`config.mk`:
```
export PLATFORM = asap7
export DESIGN_NAME = fifo_stream_reader
export DESIGN_NICKNAME = d
export VERILOG_FILES = /design/src/rtl/fifo_stream_reader.sv
export SDC_FILE = /design/constraint.sdc
export NUM_CORES = 1
export LEC_CHECK = 0
export BUFFER_PORTS_ARGS = -buffer_cell BUFx2_ASAP7_75t_R
export CAP_MARGIN = 20
export CORE_MARGIN = 1
export CORE_UTILIZATION = 56
export CORNER = BC
export DETAILED_ROUTE_END_ITERATION = 6
export PLACE_DENSITY = 0.81
export RECOVER_POWER = 50
export SYNTH_ARGS = -nofsm -noshare
export SYNTH_HDL_FRONTEND = slang
export SYNTH_SLANG_ARGS = --single-unit
```
`constraint.sdc`:
```
# times in ps, capacitances in fF
create_clock -name clk -period 224 [get_ports clk]
set_clock_uncertainty 10 [all_clocks]
set_input_delay 11.2 -clock clk [delete_from_list [all_inputs] [get_ports clk]]
set_output_delay 11.2 -clock clk [all_outputs]
set_load 1 [all_outputs]
```
`src/rtl/fifo_stream_reader.sv`:
```
// fifo_stream_reader
//   Read-side consumer for a synchronous FIFO with one-cycle read latency.
//   Issues rd_en against a 2-entry credit budget and presents returned
//   words as a valid/ready stream through a 2-entry skid buffer, so the
//   stream keeps one beat per cycle under steady flow and loses nothing
//   under backpressure.
//
// Ports
//   clk            rising-edge clock shared with the FIFO
//   rst_n          asynchronous active-low reset
//   fifo_empty     FIFO empty flag
//   fifo_data_out  FIFO read data, valid the cycle after rd_en is sampled
//   fifo_underflow FIFO underflow flag, meaningful in the data-return cycle
//   rd_en          FIFO read request (combinational)
//   m_valid        downstream data valid
//   m_data         downstream data (head of the skid buffer)
//   m_ready        downstream ready
//   beat_count     number of accepted downstream beats, wrapping
//   err_underflow  sticky underflow error, cleared only by reset
module fifo_stream_reader #(
  parameter int FIFO_WIDTH = 16,
  parameter int CNT_WIDTH  = 16
) (
  input  logic                  clk,
  input  logic                  rst_n,
  input  logic                  fifo_empty,
  input  logic [FIFO_WIDTH-1:0] fifo_data_out,
  input  logic                  fifo_underflow,
  output logic                  rd_en,
  output logic                  m_valid,
  output logic [FIFO_WIDTH-1:0] m_data,
  input  logic                  m_ready,
  output logic [CNT_WIDTH-1:0]  beat_count,
  output logic                  err_underflow
);

  logic [1:0]            occ;
  logic                  inflight;
  logic [FIFO_WIDTH-1:0] buf_head;
  logic [FIFO_WIDTH-1:0] buf_tail;

  logic                  pop;
  logic                  push;
  logic [2:0]            credit_used;

  assign pop  = m_valid && m_ready;
  assign push = inflight && !fifo_underflow;

  // Slots committed after this edge: stored words plus the word returning
  // now, minus the word leaving now. A new read is only issued while that
  // total leaves room, which keeps occ + inflight <= 2 at every edge.
  assign credit_used = {1'b0, occ} + {2'b00, inflight} - {2'b00, pop};

  // rst_n gates rd_en so the FIFO is never read while this block is held
  // in reset.
  assign rd_en = rst_n && !fifo_empty && (credit_used < 3'd2);

  assign m_valid = (occ != 2'd0);
  assign m_data  = buf_head;

  always_ff @(posedge clk or negedge rst_n) begin
    if (!rst_n) begin
      occ           <= 2'd0;
      inflight      <= 1'b0;
      buf_head      <= '0;
      buf_tail      <= '0;
      beat_count    <= '0;
      err_underflow <= 1'b0;
    end else begin
      inflight <= rd_en;

      if (pop) begin
        beat_count <= beat_count + 1'b1;
      end

      // A flagged return carries no data: drop it and latch the error.
      if (inflight && fifo_underflow) begin
        err_underflow <= 1'b1;
      end

      case ({push, pop})
        2'b10: begin
          if (occ == 2'd0) begin
            buf_head <= fifo_data_out;
          end else begin
            buf_tail <= fifo_data_out;
          end
          occ <= occ + 2'd1;
        end
        2'b01: begin
          buf_head <= buf_tail;
          occ      <= occ - 2'd1;
        end
        2'b11: begin
          // Head leaves and the new word joins at the back; occ unchanged.
          if (occ == 2'd1) begin
            buf_head <= fifo_data_out;
          end else begin
            buf_head <= buf_tail;
            buf_tail <= fifo_data_out;
          end
        end
        default: begin
        end
      endcase
    end
  end

endmodule
```
==> results of run 1 <==
cells by family after synthesis:
logic type	synth area share, %
buf+inv	9.36
simple gates	15.1
compound gates	16.4
xor+xnor	7.34
flops	51.7
other cells	0.115
cells in the mapped netlist:
library cell,number
XNOR2x2,11
XOR2x2,1
OR5x1,1
XNOR2x1,5
BUFx6f,2
NOR2x1,20
NAND2x1,2
BUFx3,3
BUFx4f,1
OR3x1,6
OAI21x1,2
AND2x4,2
TIEHIx1,1
OR4x1,8
DFFASRHQNx1,52
OA211x2,1
OR2x2,4
BUFx2,7
OA21x2,17
INVx3,1
AO21x1,21
AND2x2,2
INVx1,53
AO221x1,16
AND3x1,18
state kept, by name, indices dropped and copies added (netlist names):
signal,count
m_data,16
inflight,1
buf_tail,16
beat_count,16
occ,2
err_underflow,1
layout make-up:
class / count / area, um^2
inverters: 54 / 2.39
multi-input cells: 137 / 14.8
clock inverters: 1 / 0.0875
well taps: 60 / 1.75
flip-flops and latches: 52 / 19.7
tie cells: 52 / 2.27
fillers: 349 / 15.7
clock buffers: 7 / 0.612
repair buffers: 122 / 9.11
critical path: stages, from the launching register on:
cell	delay (ps)
DFFASRHQNx1	56
NOR2x1	24
OA211x2	47
BUFx6f	23
NOR2x1	9
AO21x1	12
BUFx2	13
per-layer routing:
layer	GRT usage, %	vias up
M2	16.8	1510
M7	0	-
M4	2.91	39
M3	20.7	182
M5	3.27	0
M6	0	0
M1	-	1108
repair_timing:
action,CTS,global route
hold buffers,59,0
setup buffers,0,0
endpoints found under the hold margin,52,0
stage by stage:
step	total power (uW)	util [%]	std cells	hold slack, ps	cell area [um^2]
floorplan	1200	-	308	-15.7	40.4
global placement	1350	68.9	418	8.82	45.8
detailed placement	1370	68.9	418	8.56	45.8
CTS	1610	76.4	485	2.18	50.8
global route	1660	76.4	485	2.78	50.8
finish	1600	76.4	485	3.85	50.8
report_power, final:
group	switching (uW)	leakage [uW]	internal (uW)	total, uW
clock	108	0.000478	59.4	167
sequential	99.9	0.00619	570	670
combinational	329	0.0173	435	764
total	536	0.0240	1070	1600
how the worst max path moves through the flow:
stage,endpoint,slack [ps]
after floorplan,beat_count[7],30
after global placement,beat_count[13],22
after detailed placement,beat_count[13],19
after CTS,beat_count[13],14
after global routing,buf_tail[12],7
final,buf_tail[12],11
==> results.yml, run 1 <==
outcome:
  status: "finished clean"
setup_path:
  crit_start: "inflight"
  critPathArrivalTime_ps: 233
  reg2reg_to: "buf_tail[12]"
  cp_max_fo: 14
  required_ps: 244
  worstSetupPathType: "flip-flop to flip-flop"
  worst-r2r-setup-slack_ps: 11
  end_kind: "flip-flop"
  r2r_cells: 6
  critical_path.startpoint_type: "flip-flop"
  r2r-start: "inflight"
logic_synthesis:
  yosys_warnings: 1
  ys_top_cells_by_area: "DFFASRHQNx1, AO221x1, INVx1, AO21x1, XNOR2x2"
  ys_seq_area_share_pct: 51.7
  synth_top_cell_by_area: "DFFASRHQNx1"
  synth_top_area_share_pct: 51.7
  synth_seq_cells: 52
  syn_area_per_cell_um2: 0.148
  synthCells: 257
  synth_cell_types: 25
  syn_area_um2: 38.2
clock_tree:
  clk_pin_slew_worst_paths_ps: 32
  clk_latency_ps: 42
  root_buffer: "BUFx2"
  clock_path_buffers: 2
  htreeDepth: 2
  ctsResizeCount: 0
  cts_tree: "done"
  cts_sinks: 52
  cts_buffers: 5
placed_design:
  place_congestion: 0.533
  dpl.hpwl_um: 494
  io_buffers: 55
  place_ws_ps: 18.6
timing:
  setup_total_negative_slack_ps: 0
  worst_pin_slew_ps: 120
  setup-violations-final: 0
  fmax_ghz: 4.69
  maxSlewViolCount: 0
  rsz0062_at_grt: "false"
  slew-limit-headroom_pct: 62.5
  fin_ws_ps: 10.8
  finalCritPeriodShare_pct: 95.2
  min_period_ps: 213
  hold_viol_final: 0
power:
  ir_drop_mv: 6.63
  p_per_area_mw_per_mm2: 31600
  leakage_uw: 0.0240
floorplan:
  core_area_um2: 66.5
  die_w_um: 10.3
  initial_utilization_pct: 57.4
  ios: 56
  dieArea_um2: 105
  std_cell_rows: 30
  dieHeight_um: 10.3
grt:
  grt_max_degree: 36
  grt-ovfl-total: 0
  track_usage_pct: 9.00
  grt_first_pass_wirelength_um: 1210
  grt_pass1_vias: 2844
detailed_routing:
  drtAntennaViolNets: 0
  via_per_inst: 5.85
  firstDrtPassIters: 4
  vias: 2839
  wire_per_inst_um: 1.48
  top_layer: "M5"
  wl_m3_um: 384
  m2_length_um: 215
  drc_errors: 0
  dr.first_iter.drc_count: 66
  wl_m4_um: 81
  routed_wl_um: 717
layout:
  area_growth_pct: 33.1
  final_common_cell: "BUFx2"
  nets: 445
  final_cell_mix: "BUFx2, INVx1, DFFASRHQNx1, TIEHIx1, AO21x1"
  diodes: 0
  final_layout_size_suffix_gt1_share_pct: 39.8
hold_path:
  hold_path_class: "input pin to flip-flop"
  hold_path_end: "inflight"
  whs_path_depth: 6
  worstHoldStart: "fifo_empty"
job:
  cap_viol_max_count: 0
(Power assumes the default switching activity.)
==> run 2: changes to the inputs <==
==> constraint.sdc (replaced) <==
# times in ps, capacitances in fF
create_clock -name clk -period 220 [get_ports clk]
set_clock_uncertainty 10 [all_clocks]
set_input_delay 11 -clock clk [delete_from_list [all_inputs] [get_ports clk]]
set_output_delay 11 -clock clk [all_outputs]
set_load 1 [all_outputs]
==> results.yml, run 2 (synthesis results as in run 1) <==
grt:
  track_usage_pct: 9.10
  grt-ovfl-total: 0
  grt_first_pass_wirelength_um: 1220
  grt_pass1_vias: 2891
  grt_max_degree: 53
timing:
  worst_pin_slew_ps: 176
  fmax_ghz: 4.61
  hold_viol_final: 0
  finalCritPeriodShare_pct: 98.6
  maxSlewViolCount: 0
  setup-violations-final: 0
  rsz0062_at_grt: "false"
  setup_total_negative_slack_ps: 0
  slew-limit-headroom_pct: 45.0
  min_period_ps: 217
setup_path:
  required_ps: 239
  critical_path.startpoint_type: "flip-flop"
  critPathArrivalTime_ps: 236
  crit_path_frequent_cell: "NOR2x1"
  end_kind: "flip-flop"
  cp_top_family: "compound AO/OA/AOI/OAI gates"
  worstSetupPathType: "flip-flop to flip-flop"
  cp_slowest_stage_delay_ps: 54
  cp_cell_sequence: "NOR2x1 > OA211x2 > BUFx6f > NOR2x1 > AO21x1 > BUFx2"
  cp_max_fo: 28
  slowest_stage: "DFFASRHQNx1"
  path_buf_inv: 2
clock_tree:
  clock_path_buffers: 2
  clk_pin_slew_worst_paths_ps: 34
  htreeDepth: 2
  cts_buffers: 5
  ctsResizeCount: 0
  cts_tree: "done"
  root_buffer: "BUFx2"
  cts_sinks: 52
  clk_latency_ps: 43
placed_design:
  io_buffers: 55
  place_congestion: 0.536
  dpl.hpwl_um: 489
  place_area_um2: 45.8
power:
  p_per_area_mw_per_mm2: 33200
  ir_drop_mv: 6.75
  leakage_uw: 0.0243
floorplan:
  dieHeight_um: 10.3
  initial_utilization_pct: 57.4
  dieArea_um2: 105
  std_cell_rows: 30
  die_w_um: 10.3
  core_area_um2: 66.5
  ios: 56
layout:
  final_common_cell: "BUFx2"
  area_growth_pct: 34.0
  n_fill_cell: 340
  fin_area_um2: 51.1
  nets: 446
  diodes: 0
  final_cell_mix: "BUFx2, INVx1, DFFASRHQNx1, TIEHIx1, AO21x1"
  final_layout_size_suffix_gt1_share_pct: 39.9
outcome:
  status: "finished clean"
detailed_routing:
  drtAntennaViolNets: 0
  firstDrtPassIters: 4
  vias: 2880
  drc_errors: 0
  wire_per_inst_um: 1.49
  routed_wl_um: 725
  via_per_inst: 5.93
  dr.first_iter.drc_count: 85
job:
  cap_viol_max_count: 0
hold_path:
  hold_path_class: "input pin to flip-flop"
## run 2: layer usage
| metal | wire length, um | vias to the layer above | global-route usage [%] |
|---|---|---|---|
| M3 | 383 | 169 | 20.1 |
| M4 | 75 | 36 | 3.03 |
| M6 | 0 | 0 | 0 |
| M7 | 0 | - | 0 |
| M1 | - | 1110 | - |
| M5 | 32 | 0 | 3.07 |
| M2 | 234 | 1565 | 18.0 |
## run 2: path summary, 6_finish.rpt
check                      slack [ps]  cells after the start        endpoint            from
setup reg to reg                    3                      6     buf_tail[5]        inflight
max in group asynchronous         137                      4     buf_tail[9]           rst_n
hold reg to reg                    34                      2  beat_count[15]  beat_count[15]
hold / removal                      4                      6        inflight      fifo_empty
setup / recovery                    3                      6     buf_tail[5]        inflight
min in group asynchronous          21                      4   beat_count[5]           rst_n
## run 2: worst reg2reg max path: stages (launching register included)
cell and delay [ps]:
DFFASRHQNx1 54, NOR2x1 23, OA211x2 42, BUFx6f 22, NOR2x1 25, AO21x1 13, BUFx2 13
## run 2: through the flow
stage,std cells,setup slack [ps],power [uW],hold slack [ps],util (%)
2_1_floorplan,308,25.8,1220,-15.9,-
3_3_place_gp,419,17.4,1390,17.1,68.9
3_5_place_dp,419,14.5,1400,17.2,68.9
4_1_cts,485,8.81,1700,3.89,76.8
5_1_grt,486,1.36,1760,3.60,76.9
6_report,486,3.03,1700,4.00,76.9
## run 2: cell type report
class	count	area, um^2	share of cell area [%]
multi-input cells	137	14.8	29.0
tie cells	52	2.27	4.45
well taps	60	1.75	3.42
flip-flops and latches	52	19.7	38.6
inverters	54	2.39	4.68
repair buffers	123	9.16	17.9
clock buffers	8	1.01	1.97
## run 2: power by group
group          internal [uW]  switching, uW
clock network            114            112
registers                581           93.1
logic                    452            346
## run 2: what timing repair did
item                       in CTS  in global routing
hold endpoints to repair       87                  0
hold buffers                   58                  0
setup buffers                   0                  1
setup endpoints to repair       0                  3
==> run 3: changes to the inputs <==
--- a/config.mk
+++ b/config.mk
@@ -8,10 +8,9 @@
 export BUFFER_PORTS_ARGS = -buffer_cell BUFx2_ASAP7_75t_R
 export CAP_MARGIN = 20
 export CORE_MARGIN = 1
-export CORE_UTILIZATION = 56
+export CORE_UTILIZATION = 25
 export CORNER = BC
 export DETAILED_ROUTE_END_ITERATION = 6
-export PLACE_DENSITY = 0.81
 export RECOVER_POWER = 50
 export SYNTH_ARGS = -nofsm -noshare
 export SYNTH_HDL_FRONTEND = slang
==> constraint.sdc (replaced) <==
# times in ps, capacitances in fF
create_clock -name clk -period 180 [get_ports clk]
set_clock_uncertainty 10 [all_clocks]
set_input_delay 9 -clock clk [delete_from_list [all_inputs] [get_ports clk]]
set_output_delay 9 -clock clk [all_outputs]
set_load 1 [all_outputs]
==> results.yml, run 3 (synthesis results as in run 1) <==
layout:
  final_common_cell: "BUFx2"
  final_layout_size_suffix_gt1_share_pct: 47.6
  final_cell_mix: "BUFx2, INVx1, DFFASRHQNx1, TIEHIx1, BUFx3"
  area_growth_pct: 47.6
  diodes: 0
  nets: 482
clock_tree:
  clock_path_buffers: 2
  clk_pin_slew_worst_paths_ps: 23
  clk_latency_ps: 45
  cts_tree: "done"
  root_buffer: "BUFx4"
  htreeDepth: 2
  cts_buffers: 5
  cts_sinks: 52
detailed_routing:
  firstDrtPassIters: 3
  via_per_inst: 5.52
  dr.first_iter.drc_count: 68
  m2_length_um: 360
  wl_m3_um: 442
  routed_wl_um: 903
  drtAntennaViolNets: 0
  vias: 3049
  drc_errors: 0
  wire_per_inst_um: 1.64
  wl_m4_um: 69
timing:
  min_period_ps: 191
  finalCritPeriodShare_pct: 106
  rsz0062_at_grt: "true"
  slew-limit-headroom_pct: 44.3
  fmax_ghz: 5.22
  setup_total_negative_slack_ps: -178
  whs_ps: 1.33
  hold_viol_final: 0
  maxSlewViolCount: 0
  fin_ws_ps: -11.5
  worst_pin_slew_ps: 178
  setup-violations-final: 35
job:
  cap_viol_max_count: 0
placed_design:
  io_buffers: 55
  dpl.hpwl_um: 604
  place_congestion: 0.526
grt:
  track_usage_pct: 5.38
  grt_pass1_vias: 2982
  grt_max_degree: 52
  grt-ovfl-total: 0
  grt_first_pass_wirelength_um: 1430
floorplan:
  ios: 56
  core_area_um2: 150
  die_w_um: 14.4
  initial_utilization_pct: 25.5
  dieArea_um2: 206
  std_cell_rows: 45
  dieHeight_um: 14.4
setup_path:
  critPathArrivalTime_ps: 215
  end_kind: "flip-flop"
  r2r_cells: 6
  reg2reg_to: "beat_count[7]"
  cp_max_fo: 5
  crit_start: "occ[1]"
  r2r-start: "occ[1]"
  worstSetupPathType: "flip-flop to flip-flop"
  worst-r2r-setup-slack_ps: -11
  critical_path.startpoint_type: "flip-flop"
  required_ps: 204
power:
  leakage_uw: 0.0293
  p_per_area_mw_per_mm2: 38000
  ir_drop_mv: 5.46
outcome:
  status: "finished, violations left"
  violations: "negative setup slack"
hold_path:
  worstHoldStart: "fifo_empty"
  hold_path_end: "inflight"
  whs_path_depth: 6
  hold_path_class: "input pin to flip-flop"
[run 3: area by class of cell]
type | instances | area [um^2]
multi-input combinational | 137 | 15.6
sequential | 52 | 19.7
fill | 719 | 93.3
tap | 90 | 2.62
timing repair buffer | 159 | 12.9
inverter | 54 | 2.39
clock buffer | 7 | 0.656
tie | 52 | 2.27
clock inverter | 1 | 0.102
[run 3: worst max-delay path, cell delays in order (launching register included)]
cell and delay (ps):
DFFASRHQNx1 46, BUFx3 17, AND2x4 16, OR4x1 34, BUFx6f 18, OR3x1 20
XNOR2x2 20
[run 3: worst max path at each step]
stage,end,slack (ps),depth (start not counted)
2_1_floorplan,beat_count[7],-14,5
3_3_place_gp,beat_count[13],-5,4
3_5_place_dp,beat_count[13],-7,4
4_1_cts,rd_en,-11,5
5_1_grt,rd_en,-15,5
6_report,beat_count[7],-11,6
[run 3: report_power, final]
part           internal, uW  switching, uW
clock network          86.1            146
logic                   620            453
registers               711            126
[run 3: per-layer routing]
layer | up-vias | GRT usage (%) | share of wire [%]
M1 | 1185 | - | -
M6 | 0 | 0 | 0
M7 | - | 0 | 0
M2 | 1686 | 11.9 | 40
M5 | 0 | 1.69 | 3.4
M3 | 143 | 10.7 | 49
M4 | 35 | 2.04 | 7.6
[run 3: stage by stage]
step	util, %	worst slack, ps	total power (uW)	std cells	instance area, um^2
after detailed placement	33.1	-7.08	1850	468	49.5
after global placement	33.1	-5.01	1840	468	49.5
after CTS	37.2	-11.3	2130	547	55.7
after floorplan	-	-13.8	1550	308	41.7
after global routing	37.7	-15.5	2230	552	56.3
final	37.7	-11.5	2140	552	56.3
[run 3: timing repair]
action,in CTS,in global routing
gates resized for setup,6,10
setup buffers,8,1
hold buffers,62,1
pin swaps,11,12
gates cloned,1,3
hold endpoints to repair,89,1
setup endpoints to repair,8,44
